This run uses the ASAP7 PDK with modified .lib files. The gates' delay, capacitance and power values were changed, so the results differ from those of the original ASAP7. The other PDK files (.lef, .gds, wire RC) are unchanged.

===== src/rtl/spw_jtag_pkg.sv =====
// Shared definitions for the SpaceWire node JTAG TAP: state encodings, opcodes and ID defaults.
package spw_jtag_pkg;

    // 1149.1 customary 4-bit state encodings, exposed on tap_state for debug.
    typedef enum logic [3:0] {
        EX2_DR = 4'h0,
        EX1_DR = 4'h1,
        SH_DR  = 4'h2,
        PA_DR  = 4'h3,
        SEL_IR = 4'h4,
        UPD_DR = 4'h5,
        CAP_DR = 4'h6,
        SEL_DR = 4'h7,
        EX2_IR = 4'h8,
        EX1_IR = 4'h9,
        SH_IR  = 4'hA,
        PA_IR  = 4'hB,
        RTI    = 4'hC,
        UPD_IR = 4'hD,
        CAP_IR = 4'hE,
        TLR    = 4'hF
    } tap_state_e;

    localparam int unsigned OP_IDCODE   = 1;
    localparam int unsigned OP_SPW_CTRL = 2;

    localparam logic [31:0] IDCODE_DEFAULT = 32'h1000_0FFF;

    // All-ones opcode of the given IR width.
    function automatic logic [31:0] op_bypass(input int unsigned w);
        return (w >= 32) ? 32'hFFFF_FFFF : ((32'd1 << w) - 32'd1);
    endfunction

endpackage


===== src/rtl/spw_jtag_tap_fsm.sv =====
// 16-state IEEE 1149.1 TAP controller with decoded capture/shift/update flags.
module spw_jtag_tap_fsm
    import spw_jtag_pkg::*;
(
    input  logic       TCK,
    input  logic       TRST,
    input  logic       TMS,
    output logic [3:0] tap_state,
    output logic       st_tlr,
    output logic       cap_ir,
    output logic       sh_ir,
    output logic       upd_ir,
    output logic       cap_dr,
    output logic       sh_dr,
    output logic       upd_dr
);

    tap_state_e state_reg, state_next;

    always_ff @(posedge TCK or posedge TRST) begin
        if (TRST) begin
            state_reg <= TLR;
        end else begin
            state_reg <= state_next;
        end
    end

    always_comb begin
        state_next = TLR;
        case (state_reg)
            TLR:     state_next = TMS ? TLR    : RTI;
            RTI:     state_next = TMS ? SEL_DR : RTI;
            SEL_DR:  state_next = TMS ? SEL_IR : CAP_DR;
            CAP_DR:  state_next = TMS ? EX1_DR : SH_DR;
            SH_DR:   state_next = TMS ? EX1_DR : SH_DR;
            EX1_DR:  state_next = TMS ? UPD_DR : PA_DR;
            PA_DR:   state_next = TMS ? EX2_DR : PA_DR;
            EX2_DR:  state_next = TMS ? UPD_DR : SH_DR;
            UPD_DR:  state_next = TMS ? SEL_DR : RTI;
            SEL_IR:  state_next = TMS ? TLR    : CAP_IR;
            CAP_IR:  state_next = TMS ? EX1_IR : SH_IR;
            SH_IR:   state_next = TMS ? EX1_IR : SH_IR;
            EX1_IR:  state_next = TMS ? UPD_IR : PA_IR;
            PA_IR:   state_next = TMS ? EX2_IR : PA_IR;
            EX2_IR:  state_next = TMS ? UPD_IR : SH_IR;
            UPD_IR:  state_next = TMS ? SEL_DR : RTI;
            default: state_next = TLR;
        endcase
    end

    always_comb begin
        tap_state = state_reg;
        st_tlr    = (state_reg == TLR);
        cap_ir    = (state_reg == CAP_IR);
        sh_ir     = (state_reg == SH_IR);
        upd_ir    = (state_reg == UPD_IR);
        cap_dr    = (state_reg == CAP_DR);
        sh_dr     = (state_reg == SH_DR);
        upd_dr    = (state_reg == UPD_DR);
    end

endmodule


===== src/rtl/spw_jtag_tap.sv =====
// JTAG TAP for the SpaceWire node: IR, BYPASS, optional IDCODE and the SPW_CTRL user register.
// Optional feature macro: SPW_JTAG_IDCODE_EN (IDCODE register present, ir_q resets to IDCODE).
module spw_jtag_tap
    import spw_jtag_pkg::*;
#(
    parameter int          IR_W       = 4,
    parameter int          DR_W       = 32,
    parameter logic [31:0] IDCODE_VAL = IDCODE_DEFAULT
) (
    input  logic            TCK,
    input  logic            TRST,
    input  logic            TMS,
    input  logic            TDI,
    output logic            TDO,
    output logic            TDO_EN,
    input  logic [DR_W-1:0] udr_cap,
    output logic [DR_W-1:0] udr_upd,
    output logic            udr_upd_stb,
    output logic [3:0]      tap_state,
    output logic [IR_W-1:0] ir_q
);

    localparam logic [IR_W-1:0] BYPASS_OP = IR_W'(op_bypass(IR_W));
    localparam logic [IR_W-1:0] SPW_OP    = IR_W'(OP_SPW_CTRL);
`ifdef SPW_JTAG_IDCODE_EN
    localparam logic [IR_W-1:0] IDC_OP    = IR_W'(OP_IDCODE);
    localparam logic [IR_W-1:0] IR_RESET  = IDC_OP;
`else
    localparam logic [IR_W-1:0] IR_RESET  = BYPASS_OP;
`endif

    logic st_tlr, cap_ir, sh_ir, upd_ir, cap_dr, sh_dr, upd_dr;

    spw_jtag_tap_fsm u_fsm (
        .TCK       (TCK),
        .TRST      (TRST),
        .TMS       (TMS),
        .tap_state (tap_state),
        .st_tlr    (st_tlr),
        .cap_ir    (cap_ir),
        .sh_ir     (sh_ir),
        .upd_ir    (upd_ir),
        .cap_dr    (cap_dr),
        .sh_dr     (sh_dr),
        .upd_dr    (upd_dr)
    );

    logic [IR_W-1:0] ir_sr_reg;
    logic            byp_reg;
    logic [DR_W-1:0] udr_sr_reg;
    logic [DR_W-1:0] udr_shift;
    logic            sel_spw;
    logic            tdo_next;

    assign sel_spw = (ir_q == SPW_OP);

    // Shifted SPW_CTRL value; written per bit so DR_W = 1 needs no special slice.
    for (genvar gi = 0; gi < DR_W; gi++) begin : g_udr_shift
        if (gi == DR_W - 1) begin : g_msb
            assign udr_shift[gi] = TDI;
        end else begin : g_low
            assign udr_shift[gi] = udr_sr_reg[gi+1];
        end
    end

    always_ff @(posedge TCK or posedge TRST) begin
        if (TRST) begin
            ir_sr_reg <= '0;
        end else if (st_tlr) begin
            ir_sr_reg <= '0;
        end else if (cap_ir) begin
            ir_sr_reg <= IR_W'(1);
        end else if (sh_ir) begin
            ir_sr_reg <= {TDI, ir_sr_reg[IR_W-1:1]};
        end
    end

    // BYPASS also serves every opcode that has no register of its own.
    always_ff @(posedge TCK or posedge TRST) begin
        if (TRST) begin
            byp_reg <= 1'b0;
        end else if (st_tlr || cap_dr) begin
            byp_reg <= 1'b0;
        end else if (sh_dr) begin
            byp_reg <= TDI;
        end
    end

    always_ff @(posedge TCK or posedge TRST) begin
        if (TRST) begin
            udr_sr_reg <= '0;
        end else if (st_tlr) begin
            udr_sr_reg <= '0;
        end else if (cap_dr && sel_spw) begin
            udr_sr_reg <= udr_cap;
        end else if (sh_dr && sel_spw) begin
            udr_sr_reg <= udr_shift;
        end
    end

`ifdef SPW_JTAG_IDCODE_EN
    logic        sel_idc;
    logic [31:0] idc_sr_reg;

    assign sel_idc = (ir_q == IDC_OP);

    always_ff @(posedge TCK or posedge TRST) begin
        if (TRST) begin
            idc_sr_reg <= '0;
        end else if (st_tlr) begin
            idc_sr_reg <= '0;
        end else if (cap_dr && sel_idc) begin
            idc_sr_reg <= IDCODE_VAL;
        end else if (sh_dr && sel_idc) begin
            idc_sr_reg <= {TDI, idc_sr_reg[31:1]};
        end
    end
`endif

    always_comb begin
        tdo_next = 1'b0;
        if (sh_ir) begin
            tdo_next = ir_sr_reg[0];
        end else if (sh_dr) begin
            tdo_next = byp_reg;
            if (sel_spw) begin
                tdo_next = udr_sr_reg[0];
            end
`ifdef SPW_JTAG_IDCODE_EN
            if (sel_idc) begin
                tdo_next = idc_sr_reg[0];
            end
`endif
        end
    end

    // Falling-edge half: TDO launch and the update-stage registers.
    always_ff @(negedge TCK or posedge TRST) begin
        if (TRST) begin
            TDO         <= 1'b0;
            TDO_EN      <= 1'b0;
            ir_q        <= IR_RESET;
            udr_upd     <= '0;
            udr_upd_stb <= 1'b0;
        end else begin
            TDO         <= tdo_next;
            TDO_EN      <= sh_ir || sh_dr;
            udr_upd_stb <= 1'b0;
            if (st_tlr) begin
                ir_q    <= IR_RESET;
                udr_upd <= '0;
            end else begin
                if (upd_ir) begin
                    ir_q <= ir_sr_reg;
                end
                if (upd_dr && sel_spw) begin
                    udr_upd     <= udr_sr_reg;
                    udr_upd_stb <= 1'b1;
                end
            end
        end
    end

endmodule

===== config.mk =====
export PLATFORM = asap7
export DESIGN_NAME = spw_jtag_tap
export DESIGN_NICKNAME = d
export VERILOG_FILES = /design/src/rtl/spw_jtag_pkg.sv /design/src/rtl/spw_jtag_tap_fsm.sv /design/src/rtl/spw_jtag_tap.sv
export SDC_FILE = /design/constraint.sdc
export NUM_CORES = 1
export LEC_CHECK = 0
export BUFFER_PORTS_ARGS = -buffer_cell BUFx2_ASAP7_75t_R
export CORE_ASPECT_RATIO = 1.75
export CORE_MARGIN = 1.2
export CORE_UTILIZATION = 60
export CORNER = TC
export DETAILED_ROUTE_END_ITERATION = 8
export PLACE_DENSITY = 0.86
export SKIP_LAST_GASP = 1
export SLEW_MARGIN = 20
export SYNTH_ARGS = -nofsm -noshare
export SYNTH_HDL_FRONTEND = slang
export SYNTH_SLANG_ARGS = --single-unit
export TC_NLDM_LIB_FILES = /design/modified/asap7sc7p5t_AO_RVT_TT_nldm_211120.lib /design/modified/asap7sc7p5t_INVBUF_RVT_TT_nldm_220122.lib /design/modified/asap7sc7p5t_OA_RVT_TT_nldm_211120.lib /design/modified/asap7sc7p5t_SIMPLE_RVT_TT_nldm_211120.lib /design/modified/asap7sc7p5t_SEQ_RVT_TT_nldm_220123.lib

===== constraint.sdc =====
# times in ps, capacitances in fF
create_clock -name TCK -period 1035 [get_ports TCK]
set_clock_uncertainty 5 [all_clocks]
set_input_delay 103.5 -clock TCK [delete_from_list [all_inputs] [get_ports TCK]]
set_output_delay 103.5 -clock TCK [all_outputs]
set_load 2 [all_outputs]

===== asap7_excerpts/config.mk =====
# Some lines of asap7/config.mk
# A value set with ?= is a default, which the design's own settings replace.
export DONT_USE_CELLS          = *x1p*_ASAP7* *xp*_ASAP7*
export DONT_USE_CELLS          += SDF* ICG*
export MIN_ROUTING_LAYER       ?= M2
export MIN_CLK_ROUTING_LAYER   ?= M4
export MAX_ROUTING_LAYER       ?= M7

===== asap7_excerpts/tech.lef =====
# Some lines of asap7/lef/asap7_tech_1x_201209.lef
LAYER M2
  TYPE ROUTING ;
  DIRECTION HORIZONTAL ;
  WIDTH 0.018 ;
  PITCH 0.045 0.036 ;
END M2
LAYER M3
  TYPE ROUTING ;
  DIRECTION VERTICAL ;
  PITCH 0.036 ;
  WIDTH 0.018 ;
END M3
LAYER M4
  TYPE ROUTING ;
  DIRECTION HORIZONTAL ;
  PITCH 0.048 ;
  WIDTH 0.024 ;
END M4
LAYER M5
  TYPE ROUTING ;
  DIRECTION VERTICAL ;
  PITCH 0.048 ;
  WIDTH 0.024 ;
END M5
LAYER M6
  TYPE ROUTING ;
  DIRECTION HORIZONTAL ;
  PITCH 0.064 ;
  WIDTH 0.032 ;
END M6
LAYER M7
  TYPE ROUTING ;
  DIRECTION VERTICAL ;
  PITCH 0.064 ;
  WIDTH 0.032 ;
  TYPE ROUTING ;
  DIRECTION VERTICAL ;
END M7
# Some lines of asap7/lef/asap7sc7p5t_28_R_1x_220121a.lef
SITE asap7sc7p5t
  CLASS CORE ;
  SIZE 0.054 BY 0.270 ;
END asap7sc7p5t

===== asap7_excerpts/setRC.tcl =====
# Some lines of asap7/setRC.tcl
# Resistance in kohm and capacitance in fF, per um of wire. Final timing uses extracted values instead.
set_layer_rc -layer M2 -resistance 4.62311E-02 -capacitance 1.84542E-01
set_layer_rc -layer M3 -resistance 3.63251E-02 -capacitance 1.53955E-01
set_layer_rc -layer M4 -resistance 2.03083E-02 -capacitance 1.89434E-01
set_layer_rc -layer M5 -resistance 1.93005E-02 -capacitance 1.71593E-01
set_layer_rc -layer M6 -resistance 1.18619E-02 -capacitance 1.76146E-01
set_layer_rc -layer M7 -resistance 1.25311E-02 -capacitance 1.47030E-01
set_wire_rc -signal -resistance 3.23151E-02 -capacitance 1.73323E-01
set_wire_rc -clock -resistance 5.13971E-02 -capacitance 1.44549E-01

===== asap7_excerpts/modified/cells.lib =====
/* modified .lib: these are not the original PDK's values */
/* An excerpt, not the whole library; the values are the modified ones that the flow read. Cells:
   for some kinds of gate, the type with the most instances after synthesis of run 1. The tables are
   samples, cut to their first index points. All files have the units and conditions of the first.
   Everything else is left out. */
/* /design/modified/asap7sc7p5t_AO_RVT_TT_nldm_211120.lib (modified) */
library (asap7sc7p5t_AO_RVT_TT_nldm_211120) {
  delay_model : table_lookup;
  capacitive_load_unit (1,ff);
  leakage_power_unit : "1pW";
  time_unit : "1ps";
  voltage_unit : "1V";
  nom_voltage : 0.7;
  lu_table_template (delay_template_7x7_x1) {
    variable_1 : input_net_transition;
    variable_2 : total_output_net_capacitance;
  }
  power_lut_template (power_template_7x7_x1) {
    variable_1 : input_transition_time;
    variable_2 : total_output_net_capacitance;
  }
  cell (AO222x2_ASAP7_75t_R) {
    area : 0.17496;
    leakage_power () {
      value : 303.547;
    }
    pin (Y) {
      direction : output;
      function : "(A1 * A2) + (B1 * B2) + (C1 * C2)";
      timing () {
        related_pin : "A1";
        timing_sense : positive_unate;
        timing_type : combinational;
        cell_rise (delay_template_7x7_x1) {
          index_1 ("5, 10");
          index_2 ("1.44, 2.88, 5.76");
          values ( \
            "26.4028, 30.5545, 37.4619", \
            "27.8974, 32.0455, 38.967" \
          );
        }
      }
      internal_power () {
        related_pin : "C2";
        when : "(!A1 * !A2 * !B1 * !B2 * C1)";
        rise_power (power_template_7x7_x1) {
          index_1 ("5, 10");
          index_2 ("1.44, 2.88");
          values ( \
            "0.170389, 0.177759", \
            "0.16827, 0.175299" \
          );
        }
      }
    }
    pin (A1) {
      direction : input;
      capacitance : 0.465765;
    }
    pin (A2) {
      direction : input;
      capacitance : 0.437466;
    }
    pin (B1) {
      direction : input;
      capacitance : 0.462738;
    }
    pin (B2) {
      direction : input;
      capacitance : 0.424189;
    }
    pin (C1) {
      direction : input;
      capacitance : 0.500772;
    }
    pin (C2) {
      direction : input;
      capacitance : 0.463919;
    }
  }
}
/* /design/modified/asap7sc7p5t_INVBUF_RVT_TT_nldm_220122.lib (modified) */
library (asap7sc7p5t_INVBUF_RVT_TT_nldm_211120) {
  lu_table_template (delay_template_7x7_x1) {
    variable_1 : input_net_transition;
    variable_2 : total_output_net_capacitance;
  }
  cell (BUFx2_ASAP7_75t_R) {
    area : 0.0729;
    leakage_power () {
      value : 219.646;
    }
    pin (Y) {
      direction : output;
      function : "A";
      timing () {
        related_pin : "A";
        timing_sense : positive_unate;
        timing_type : combinational;
        cell_rise (delay_template_7x7_x1) {
          index_1 ("5, 10");
          index_2 ("1.44, 2.88");
          values ( \
            "16.7963, 20.0848", \
            "18.5594, 21.7788" \
          );
        }
      }
    }
    pin (A) {
      direction : input;
      capacitance : 0.625106;
    }
  }
  cell (INVx1_ASAP7_75t_R) {
    area : 0.04374;
    leakage_power () {
      value : 62.4137;
    }
    pin (Y) {
      direction : output;
      function : "!A";
      timing () {
        related_pin : "A";
        timing_sense : negative_unate;
        timing_type : combinational;
        cell_rise (delay_template_7x7_x1) {
          index_1 ("5, 10, 20");
          index_2 ("0.72, 1.44");
          values ( \
            "9.67001, 13.7777", \
            "12.1791, 16.2623", \
            "16.2305, 21.376" \
          );
        }
      }
    }
    pin (A) {
      direction : input;
      capacitance : 0.539337;
    }
  }
}
/* /design/modified/asap7sc7p5t_OA_RVT_TT_nldm_211120.lib (modified) */
library (asap7sc7p5t_OA_RVT_TT_nldm_211120) {
  lu_table_template (delay_template_7x7_x1) {
    variable_1 : input_net_transition;
    variable_2 : total_output_net_capacitance;
  }
  power_lut_template (power_template_7x7_x1) {
    variable_1 : input_transition_time;
    variable_2 : total_output_net_capacitance;
  }
  cell (OAI22x1_ASAP7_75t_R) {
    area : 0.1458;
    leakage_power () {
      value : 299.105;
    }
    pin (Y) {
      direction : output;
      function : "(!A1 * !A2) + (!B1 * !B2)";
      timing () {
        related_pin : "A1";
        timing_sense : negative_unate;
        timing_type : combinational;
        cell_rise (delay_template_7x7_x1) {
          index_1 ("5, 10, 20");
          index_2 ("0.72, 1.44");
          values ( \
            "13.8343, 17.7947", \
            "15.5033, 19.4754", \
            "18.5625, 22.8975" \
          );
        }
      }
      internal_power () {
        related_pin : "B2";
        when : "(!A1 * A2 * !B1)";
        rise_power (power_template_7x7_x1) {
          index_1 ("5, 10");
          index_2 ("0.72, 1.44");
          values ( \
            "0.459456, 0.460459", \
            "0.452183, 0.452358" \
          );
        }
      }
    }
    pin (A1) {
      direction : input;
      capacitance : 1.35924;
    }
    pin (A2) {
      direction : input;
      capacitance : 1.53441;
    }
    pin (B1) {
      direction : input;
      capacitance : 1.24301;
    }
    pin (B2) {
      direction : input;
      capacitance : 1.42467;
    }
  }
}
/* /design/modified/asap7sc7p5t_SIMPLE_RVT_TT_nldm_211120.lib (modified) */
library (asap7sc7p5t_SIMPLE_RVT_TT_nldm_211120) {
  lu_table_template (delay_template_7x7_x1) {
    variable_1 : input_net_transition;
    variable_2 : total_output_net_capacitance;
  }
  cell (AND3x1_ASAP7_75t_R) {
    area : 0.08748;
    leakage_power () {
      value : 91.6916;
    }
    pin (Y) {
      direction : output;
      function : "(A * B * C)";
      timing () {
        related_pin : "A";
        timing_sense : positive_unate;
        timing_type : combinational;
        cell_rise (delay_template_7x7_x1) {
          index_1 ("5, 10");
          index_2 ("0.72, 1.44, 2.88");
          values ( \
            "31.3216, 36.7304, 45.9805", \
            "33.1746, 38.651, 47.7949" \
          );
        }
      }
    }
    pin (A) {
      direction : input;
      capacitance : 0.566165;
    }
    pin (B) {
      direction : input;
      capacitance : 0.530894;
    }
    pin (C) {
      direction : input;
      capacitance : 0.530198;
    }
  }
  cell (NAND2x1_ASAP7_75t_R) {
    area : 0.08748;
    leakage_power () {
      value : 110.395;
    }
    pin (Y) {
      direction : output;
      function : "(!A) + (!B)";
      timing () {
        related_pin : "A";
        timing_sense : negative_unate;
        timing_type : combinational;
        cell_rise (delay_template_7x7_x1) {
          index_1 ("5, 10, 20");
          index_2 ("0.72, 1.44, 2.88");
          values ( \
            "13.4902, 17.3437, 24.8596", \
            "15.7203, 19.7002, 27.1911", \
            "20.4759, 24.3809, 31.9645" \
          );
        }
      }
    }
    pin (A) {
      direction : input;
      capacitance : 1.26743;
    }
    pin (B) {
      direction : input;
      capacitance : 1.26762;
    }
  }
  cell (NOR2x1_ASAP7_75t_R) {
    area : 0.08748;
    leakage_power () {
      value : 139.507;
    }
    pin (Y) {
      direction : output;
      function : "(!A * !B)";
      timing () {
        related_pin : "A";
        timing_sense : negative_unate;
        timing_type : combinational;
        cell_rise (delay_template_7x7_x1) {
          index_1 ("5, 10");
          index_2 ("0.72, 1.44, 2.88");
          values ( \
            "11.2054, 14.5927, 21.2658", \
            "13.0207, 16.4348, 23.1426" \
          );
        }
      }
    }
    pin (A) {
      direction : input;
      capacitance : 1.06144;
    }
    pin (B) {
      direction : input;
      capacitance : 1.07821;
    }
  }
  cell (OR3x1_ASAP7_75t_R) {
    area : 0.08748;
    leakage_power () {
      value : 103.726;
    }
    pin (Y) {
      direction : output;
      function : "(A) + (B) + (C)";
      timing () {
        related_pin : "A";
        timing_sense : positive_unate;
        timing_type : combinational;
        cell_rise (delay_template_7x7_x1) {
          index_1 ("5, 10, 20");
          index_2 ("0.72, 1.44, 2.88");
          values ( \
            "14.103, 17.3469, 23.5115", \
            "15.8792, 19.117, 25.2914", \
            "18.9267, 22.1723, 28.3535" \
          );
        }
      }
    }
    pin (A) {
      direction : input;
      capacitance : 0.66249;
    }
    pin (B) {
      direction : input;
      capacitance : 0.619429;
    }
    pin (C) {
      direction : input;
      capacitance : 0.61975;
    }
  }
  cell (TIEHIx1_ASAP7_75t_R) {
    area : 0.04374;
    leakage_power () {
      value : 0.99959;
    }
    pin (H) {
      direction : output;
      function : "1";
    }
  }
}
/* /design/modified/asap7sc7p5t_SEQ_RVT_TT_nldm_220123.lib (modified) */
library (asap7sc7p5t_SEQ_RVT_TT_nldm_220123) {
  lu_table_template (delay_template_7x7) {
    variable_1 : input_net_transition;
    variable_2 : total_output_net_capacitance;
  }
  power_lut_template (passive_power_template_7x1) {
    variable_1 : input_transition_time;
  }
  cell (DFFASRHQNx1_ASAP7_75t_R) {
    area : 0.37908;
    leakage_power () {
      value : 294.326;
    }
    pin (QN) {
      direction : output;
      function : "IQN";
      timing () {
        related_pin : "CLK";
        timing_sense : non_unate;
        timing_type : rising_edge;
        cell_rise (delay_template_7x7) {
          index_1 ("5, 10, 20");
          index_2 ("0.72, 1.44, 2.88");
          values ( \
            "62.5689, 68.8966, 79.302", \
            "64.6731, 70.9986, 81.4111", \
            "68.7666, 75.1133, 85.5146" \
          );
        }
      }
    }
    pin (CLK) {
      direction : input;
      capacitance : 0.444383;
      internal_power () {
        when : "(!D * !RESETN * !SETN * !QN)";
        rise_power (passive_power_template_7x1) {
          index_1 ("5, 10, 20");
          values ( \
            "0.232302, 0.229774, 0.225528" \
          );
        }
      }
    }
    pin (D) {
      direction : input;
      capacitance : 0.539212;
    }
    pin (RESETN) {
      direction : input;
      capacitance : 0.710198;
    }
    pin (SETN) {
      direction : input;
      capacitance : 1.03627;
    }
    ff (IQN,IQNN) {
      clear : "!SETN";
      clocked_on : "CLK";
      next_state : "!D";
      preset : "!RESETN";
    }
  }
}

# results with the modified .lib
# Yosys cells after proc, flatten, opt, wreduce, memory -nomap -nowiden
# Index checks and enable logic that the tools add are counted.
# word_totals
out_inout_bits	43
regBits	80
# op_classes
n_mux	30
reduce_logical	14
eq_ne	16
# op_table
operator	n
$mux 32	5
$pmux 4 s12	1
$eq 4x4->1 const B	8
$mux 4	6
$eq 4x3->1 const B	4
$eq 4x2->1 const B	3
$mux 2	6
$mux 3	4
$mux 1	8
$reduce_bool 2->1	3
$reduce_bool 3->1	2
$eq 4x1->1 const B	1
$logic_not 4->1	1
$reduce_or 2->1	2
$logic_and 1x1->1	3
$reduce_or 3->1	1
$logic_or 1x1->1	2

# Logic depth before layout (Yosys ltp)
# Gate-level depths: netlist of run 1.
# depth
depth_word	5
depth_mapped	7

# By module
# From an unflattened synthesis of run 1, not the netlist that was laid out.
# unflattened
hier_cells	388
area_unflattened_um2	59.997
# modules_own_cells
mod	instances	cells_each	area_each_um2
spw_jtag_tap	1	351	55.375
spw_jtag_tap_fsm	1	37	4.622

# The excerpt's cells in the synthesized netlist of run 1
# synth_cells_by_type
lib_cell	n	total_area_um2
INVx1	81	3.543
DFFASRHQNx1	80	30.326
AO222x2	32	5.599
OAI22x1	32	4.666
BUFx2	8	0.583
OR3x1	6	0.525
AND3x1	4	0.350
NAND2x1	4	0.350
NOR2x1	3	0.262
TIEHIx1	1	0.044
other types (23)	58	7.028
all cells	309	53.275

# results with the modified .lib
==> results by group, run 1 <==
Status
  – Status: finished, final reports clean

Synthesis
  – Seq/Total Area, Yosys: 0.569
  – Main synth FF type: DFFASRHQNx1
  – Top-count cell post-synth: INVx1
  – Area share of the largest cell type after synthesis: 0.569
  – Yosys reg bits: 80
  – Netlist Area Pre-Place: 53.3 um2
  – Ys Warns: 1
  – Main area contributors after synthesis: DFFASRHQNx1 57%, AO222x2 11%, OAI22x1 8.8%
  – Async S/R FF share, synth: 1.00
  – Leading area contributor after synthesis: DFFASRHQNx1
  – Post-synth top cells: 81 x INVx1, 80 x DFFASRHQNx1, 32 x AO222x2, 32 x OAI22x1
  – Unique masters post-synth: 33
  – Cells after Synth: 309
  – Avg Cell Area, Syn: between 0.15 and 0.2 um2

Drt
  – DRC: 0
  – Vias per cell: 6.30
  – Drt initial violations: 81
  – Drt pass-1 iters: 4
  – Post-route ant nets: 0
  – Vias: 3,741
  – Avg WL per Cell: between 1.5 and 2 um
  – Drt total wl: 1.06 mm

Clock tree
  – Clk slew on worst S/H paths: 26 ps
  – CTS sink count: 80
  – Post-CTS Setup Bufs: 0
  – Cts repair resizes: 0
  – TritonCTS clock tree: built
  – Skew-Pair Late Insertion Delay: around 83 ps
  – CTS Buf Count: 9
  – Root Driver: BUFx4
  – Cts hold-fix bufs: 0
  – CTS max path bufs: 2
  – H-tree depth: 3

Global route
  – Number of global-route vias before repair: approximately 3,600
  – First-pass GRT wire length: approximately 1.7 mm
  – Most used routing layer: M3
  – Largest net degree at the start of global routing: 57
  – GR Util M2: 0.177
  – GR Overflow Total: 0
  – M4 usage: 0.0331
  – Total GRT Usage: 0.0939
  – M3 usage: 0.205

Setup path
  – Worst Path Arrival: 953 ps
  – Kind of critical path: flop to flop
  – R2r setup slk: ~120 ps
  – Worst Path Required: between 1000 and 1500 ps
  – Crit end category: flop
  – Worst setup SP type: flop
  – Peak fanout along the critical path: 32

Pwr
  – Sequential power share: 0.286
  – Pwr per Cell Area: about 3600 nW/um2
  – Pint: 137 uW
  – Leak Pwr: between 0.06 and 0.07 uW
  – Net Switching: 102 uW
  – Clock share of power: 0.368
  – Switching Share: 0.428
  – Combinational share of power: 0.346
  – Peak supply drop: 1510 uV

STA
  – Tightest Pin Transition: about 230 ps
  – Worst setup margin: 120 ps
  – Worst slew margin: 0.276
  – TNS Setup: 0 ps
  – Final Slew Violations: 0
  – # setup viols final: 0
  – RSZ-0062 raised after global routing: false
  – Hold Fails Final Rpt: 0

Layout
  – ANT cells: 0
  – Share of layout cells above drive strength 1: 0.312
  – Nets: 535
  – Synthesis-to-finish area growth: 26.1%
  – Layout fillers: ~410

Floorplanning
  – Core area: 85.9 um2
  – Ports: 79
  – Row count: 45
  – Die height: 14.9 um
  – Initial Util: 0.620
  – Die area: between 100 and 150 um2
  – Die Width: 9.52 um

Place
  – GPL Wtd Cong: 0.542
  – Post-Place Worst Slack: 139 ps
  – Post-DP HPWL: just under 800 um
  – IO buf count: 78

Run
  – Max Cap Viol: 0

Min path
  – Hold Crit Class: input port to flop
layout make-up:
type / instances / area (um2) / area share
clock inverter: 42 / 1.98 / 0.0295
timing repair buffer: 85 / 6.47 / 0.0963
multi-input combinational: 121 / 16.4 / 0.245
sequential: 80 / 30.3 / 0.451
tie: 80 / 3.50 / 0.0521
clock buffer: 13 / 2.03 / 0.0302
tap: 90 / 2.62 / 0.0391
inverter: 83 / 3.82 / 0.0568
worst max-delay path: stages, from the launching register on:
cell         delay [ps]
DFFASRHQNx1          85
AND2x4               41
AND3x2               49
AND5x2              122
AO222x2              53
logic make-up after synthesis:
family / share of synthesized area
DFF: 0.569
AOI/OAI and AO/OA: 0.240
buffers and inverters: 0.121
and+or+nand+nor: 0.0690
other: 0.000821
stage by stage:
step	std cells	hold slack, ps	power (uW)	utilization	area [um2]
4_1_cts	594	51.2	239	0.782	67.2
6_report	594	52.3	239	0.782	67.2
3_5_place_dp	540	70.0	160	0.736	63.2
3_3_place_gp	540	69.5	159	0.736	63.2
5_1_grt	594	47.7	248	0.782	67.2
2_1_floorplan	388	66.7	151	-	56.7
power groups by stage:
stage	logic [uW]	registers, uW	clock network, uW
2_1_floorplan	72.1	70.7	8.48
5_1_grt	85.9	68.8	93.0
6_report	82.8	68.4	87.9
3_3_place_gp	81.1	69.5	8.48
4_1_cts	82.4	68.4	88.0
3_5_place_dp	82.0	69.8	8.48
cell usage in the layout, fill, tap and decap left out, drive strengths merged, types with 6 or more instances in the layout:
cell type and instances:
OA21 8, BUF 98, DFFASRHQN 80, INV 125, TIEHI 80, OAI22 32
AO21 8, AO222 32, AND3 6, OR3 6
metal layers:
layer | wire length [um] | vias to the layer above
M7 | 0 | -
M2 | 307 | 2047
M6 | 0 | 0
M4 | 113 | 50
M5 | 59 | 0
M1 | - | 1373
M3 | 574 | 271
path summary, 6_finish.rpt:
path	startpoint	to	cells past startpoint
hold reg to reg	udr_upd[14]	udr_upd[14]	1
max in group asynchronous	TRST	udr_upd[23]	3
hold / removal	udr_cap[26]	udr_sr_reg[26]	2
setup / recovery	ir_q[2]	udr_sr_reg[30]	4
setup reg to reg	ir_q[2]	udr_sr_reg[30]	4
min in group asynchronous	TRST	ir_sr_reg[0]	2
No activity file was read; power rests on OpenSTA's default activity.
==> inputs of run 2 (changes only) <==
Settings changed: ABC_AREA set to 1, CORE_UTILIZATION 60 to 63, PLACE_DENSITY 0.86 to 0.88.
# results with the modified .lib
==> run 2 against run 1 <==
- register-to-register slack about the same
- non-clock buffer count decreased by 1
- synthesized cell count increased by 71%
- utilization decreased by 2.1 points
- clock-buffer cell count decreased by 2
- wire length increased by 32%
- clock power decreased by 9.8%
- critical path type unchanged
- critical endpoint is now udr_upd[23]
- highest routed layer unchanged
==> results by group, run 2 <==
Status
  – Status: finished, final reports clean

Drt
  – Drt pass-1 iters: 4
  – Post-route ant nets: 0
  – Drt initial violations: slightly above 90
  – DRC: 0
  – Drt total wl: approximately 1.4 mm
  – Vias per cell: 6.22
  – Vias: 5,059
  – Avg WL per Cell: 1.72 um

Clock tree
  – Cts hold-fix bufs: 0
  – Skew-Pair Late Insertion Delay: 83 ps
  – Root Driver: BUFx4
  – Cts repair resizes: 0
  – CTS sink count: 80
  – CTS max path bufs: 2
  – Clk slew on worst S/H paths: 26 ps
  – Post-CTS Setup Bufs: 0
  – H-tree depth: 3
  – CTS Buf Count: 9
  – TritonCTS clock tree: built

Pwr
  – Total power: 287 uW
  – Leak Pwr: approximately 0.08 uW
  – Pwr per Cell Area: 3350 nW/um2
  – Peak supply drop: 1270 uV

Synthesis
  – Seq/Total Area, Yosys: 0.417
  – Async S/R FF share, synth: 1.00
  – Yosys reg bits: 80
  – Cells after Synth: 527
  – Area share of the largest cell type after synthesis: 0.417
  – Ys Warns: 1
  – Unique masters post-synth: 25
  – Top-count cell post-synth: INVx1
  – Leading area contributor after synthesis: DFFASRHQNx1
  – Main synth FF type: DFFASRHQNx1
  – Netlist Area Pre-Place: 72.8 um2
  – Avg Cell Area, Syn: 0.138 um2
  – Main area contributors after synthesis: DFFASRHQNx1 42%, AOI211x1 16%, INVx1 9.0%
  – Post-synth top cells: 150 x INVx1, 80 x DFFASRHQNx1, 65 x AOI211x1, 40 x AO21x1, 39 x AOI21x1

Floorplanning
  – Die area: 175 um2
  – Core area: 113 um2
  – Die Width: 10.5 um
  – Initial Util: 0.644
  – Die height: 16.6 um
  – Ports: between 70 and 80
  – Row count: 52

Layout
  – ANT cells: 0
  – Most frequent cells in the layout: 187 x INVx1, 80 x DFFASRHQNx1, 80 x TIEHIx1, 78 x BUFx2, 65 x AOI211x1
  – Flip-flop and latch area: 30.3 um2
  – Area occupied by multi-input gates: 29.1 um2
  – Commonest non-fill, non-tap cell in the layout: INVx1
  – Layout fillers: around 570
  – Finished Core Util: 0.760
  – Nets: 740
  – Share of layout cells above drive strength 1: 0.217
  – Synthesis-to-finish area growth: 18.1%

Place
  – Post-Place Worst Slack: 108 ps
  – Post-DP HPWL: roughly 980 um
  – IO buf count: 78
  – GPL Wtd Cong: 0.553

Setup path
  – Worst Path Arrival: approximately 450 ps
  – Crit end category: flop
  – Worst Path Required: 569 ps
  – Worst setup SP type: flop
  – Kind of critical path: flop to flop
  – Peak fanout along the critical path: 33

STA
  – Hold Fails Final Rpt: 0
  – TNS Setup: 0 ps
  – RSZ-0062 raised after global routing: false
  – Worst slew margin: 0.245
  – # setup viols final: 0
  – Worst setup margin: 120 ps
  – Tightest Pin Transition: 242 ps
  – WHS: 58.3 ps
  – Final Slew Violations: 0

Min path
  – Hold Crit Class: input port to flop

Run
  – Max Cap Viol: 0

Global route
  – First-pass GRT wire length: 2.33 mm
  – Largest net degree at the start of global routing: between 60 and 70
  – Number of global-route vias before repair: 4,916
  – GR Overflow Total: 0
  – Total GRT Usage: 0.101
[run 2: cell count changes after synthesis, sizes merged, moves of 36 or more]
cell	before	now
AOI21	1	39
INV	84	189
AOI211	0	65
AOI22	0	36
[run 2: report_power, final]
part | internal (uW) | switching [uW] | leakage, uW
Clock | 34.4 | 44.9 | 0.00484
Sequential | 63.8 | 16.2 | 0.0118
Combinational | 37.5 | 90.6 | 0.0635
[run 2: area by class of cell]
cell class | count | area share
Timing Repair Buffer | 84 | 0.0730
Sequential cell | 80 | 0.353
Clock buffer | 11 | 0.0170
Clock inverter | 44 | 0.0270
Inverter | 188 | 0.115
Tie cell | 80 | 0.0407
Multi-Input combinational cell | 222 | 0.339
Tap cell | 104 | 0.0353
[run 2: path summary, 6_finish.rpt]
check	startpoint	endpoint	slack, ps	depth (start not counted)
max	u_fsm.tap_state[2]	udr_upd[23]	120	6
min	TMS	u_fsm.tap_state[0]	58	2
max reg2reg	u_fsm.tap_state[2]	udr_upd[23]	120	6
min reg2reg	udr_sr_reg[3]	udr_sr_reg[3]	79	2
max in group asynchronous	TRST	udr_upd[28]	335	3
min in group asynchronous	TRST	udr_sr_reg[17]	66	2
[run 2: layer usage]
metal,wire length [um],share of wire,track usage,vias to the layer above
M1,-,-,-,1925
M4,135,0.097,0.0282,63
M5,59,0.042,0.0332,0
M3,786,0.56,0.227,344
M7,0,0,0,-
M2,416,0.30,0.202,2727
M6,0,0,0,0
[run 2: cells by family (layout without fill, tap and decap cells)]
| logic type | count (synthesis) | count (layout) | share of synthesized area |
|---|---|---|---|
| AOI/OAI and AO/OA | 186 | 186 | 0.348 |
| DFF | 80 | 80 | 0.417 |
| other | 1 | 80 | 0.000601 |
| buffers and inverters | 224 | 327 | 0.183 |
| and+or+nand+nor | 36 | 36 | 0.0513 |
[run 2: critical path: stages (launching register included)]
cell         delay [ps]
DFFASRHQNx1         127
INVx4                44
NAND2x1              26
OR2x2                35
NOR2x2               89
AOI22x1              35
INVx4                16
[run 2: stage by stage]
step | cell area, um2 | std cells
after detailed placement | 82.2 | 759
after global routing | 85.9 | 813
final | 85.9 | 813
after global placement | 82.2 | 759
after CTS | 85.9 | 813
after floorplan | 76.2 | 606
==> inputs of run 3 (changes only) <==
Settings changed: CORE_UTILIZATION 63 to 60, CTS_BUF_LIST set to BUFx8_ASAP7_75t_R, PLACE_DENSITY 0.88 to 0.84.
# results with the modified .lib
==> run 3 against run 2 <==
- worst setup slack worse by 0.26 ps
- via count down 0.40%
- utilization down 3.3 points
- register-to-register slack about the same
- hold slack better by 13 ps
- sequential share of layout area about the same
- total power up 0.62%
- sequential power down 0.6%
- largest power group unchanged
- cell count up 0.25%
- wire length about the same
- flip-flop and latch count unchanged
==> results by group, run 3 (synthesis gave the netlist of run 2 again) <==
Place
  – IO buf count: 78
  – GPL Wtd Cong: 0.542
  – Post-DP HPWL: 978 um

Drt
  – Vias per cell: 6.18
  – Avg WL per Cell: about 1.7 um
  – Post-route ant nets: 0
  – Drt total wl: 1.40 mm
  – Drt initial violations: between 70 and 80
  – DRC: 0
  – Vias: approximately 5,000
  – Drt pass-1 iters: 4

Setup path
  – Worst r2r path cells: 6
  – Reg2reg end: udr_upd[13]
  – Worst Path Required: approximately 560 ps
  – Worst Path Arrival: ~440 ps
  – Crit end category: flop
  – Critical Path Start: u_fsm.tap_state[2]
  – Worst setup SP type: flop
  – Crit Reg-Reg Startpoint: u_fsm.tap_state[2]
  – Peak fanout along the critical path: 33
  – Kind of critical path: flop to flop
  – R2r setup slk: 120 ps

Global route
  – First-pass GRT wire length: roughly 2.4 mm
  – Largest net degree at the start of global routing: 65
  – GR Overflow Total: 0
  – Total GRT Usage: 0.0995
  – Number of global-route vias before repair: slightly above 5,000

Layout
  – Synthesis-to-finish area growth: 18.2%
  – Most frequent cells in the layout: 187 x INVx1, 80 x DFFASRHQNx1, 80 x TIEHIx1, 78 x BUFx2, 65 x AOI211x1
  – ANT cells: 0
  – Commonest non-fill, non-tap cell in the layout: INVx1
  – Area occupied by multi-input gates: 29.1 um2
  – Flip-flop and latch area: between 30 and 40 um2
  – Share of layout cells above drive strength 1: 0.217
  – Layout fillers: 648
  – Nets: 741

Pwr
  – Total power: just under 300 uW
  – Leak Pwr: 0.0807 uW
  – Clock share of power: 0.276
  – Pint: 139 uW
  – Combinational share of power: 0.449
  – Pwr per Cell Area: 3360 nW/um2
  – Sequential power share: 0.275
  – Peak supply drop: 1500 uV
  – Switching Share: 0.520
  – Net Switching: between 150 and 200 uW

Floorplanning
  – Ports: 79
  – Die Width: 10.7 um
  – Initial Util: 0.615
  – Die area: around 180 um2
  – Die height: 17.0 um
  – Row count: 53
  – Core area: 118 um2

STA
  – Hold Fails Final Rpt: 0
  – Worst slew margin: 0.196
  – RSZ-0062 raised after global routing: false
  – TNS Setup: 0 ps
  – Tightest Pin Transition: roughly 260 ps
  – # setup viols final: 0
  – Final Slew Violations: 0

Run
  – Max Cap Viol: 0

Clock tree
  – Skew-Pair Late Insertion Delay: between 60 and 70 ps
  – TritonCTS clock tree: built
  – CTS sink count: 80
  – Post-CTS Setup Bufs: 0
  – Cts hold-fix bufs: 0
  – CTS Buf Count: 9
  – CTS max path bufs: 2
  – Root Driver: BUFx8
  – Clk slew on worst S/H paths: ~16 ps
  – H-tree depth: 3
  – Cts repair resizes: 0

Min path
  – Hold_sp: TMS
  – WHS Path Cells: 2
  – WHS Endpoint: u_fsm.tap_state[0]
  – Hold Crit Class: input port to flop

Status
  – Status: finished, final reports clean
==> run 3: changes by cell type in the layout (fill, tap and decap cells not counted), sizes merged <==
cell     change
INV          +2
CKINVDC      -1
BUF          -1
==> run 3: final cells by class <==
class                           instances  share of cell area
Sequential cell                        80               0.353
Multi-Input combinational cell        222               0.338
Inverter                              188               0.115
Timing Repair Buffer                   85              0.0739
Tie cell                               80              0.0407
Tap cell                              106              0.0360
Clock inverter                         45              0.0246
Clock buffer                            9              0.0183
==> run 3: through the flow <==
stage                     utilization  worst slack (ps)  cell area, um2  hold slack [ps]  std cells
after floorplan                     -               183            76.2             76.8        606
after global placement          0.696               114            82.3             79.5        762
after detailed placement        0.696               104            82.3             80.3        762
after CTS                       0.727               124            86.0             69.7        815
after global routing            0.727               107            86.0             69.7        815
final                           0.727               120            86.0             71.2        815
==> run 3: worst max-delay path by stage <==
stage	endpoint	cells after the start
2_1_floorplan	ir_q[0]	1
3_3_place_gp	udr_upd[5]	6
3_5_place_dp	udr_upd[15]	6
4_1_cts	udr_upd[5]	6
5_1_grt	udr_upd[15]	6
6_report	udr_upd[13]	6
==> run 3: power groups by stage <==
stage                     Sequential, uW  Combinational (uW)  Clock (uW)
after detailed placement            80.8                 129        8.48
after CTS                           79.6                 130        80.4
after global placement              80.3                 128        8.48
after global routing                80.3                 137        85.1
after floorplan                     76.8                 124        8.48
final                               79.5                 130        79.9
==> run 3: critical path, cell delays in order, from the launching register on <==
cell	delay (ps)
DFFASRHQNx1	126
INVx4	44
NAND2x1	26
OR2x2	35
NOR2x2	91
AOI22x1	35
INVx4	17
==> run 3: metal layers <==
metal,share of wire,track usage,wire length (um)
M7,0,0,0
M6,0,0,0
M5,0.034,0.0258,47
M4,0.10,0.0289,143
M3,0.56,0.228,787
M2,0.30,0.198,418
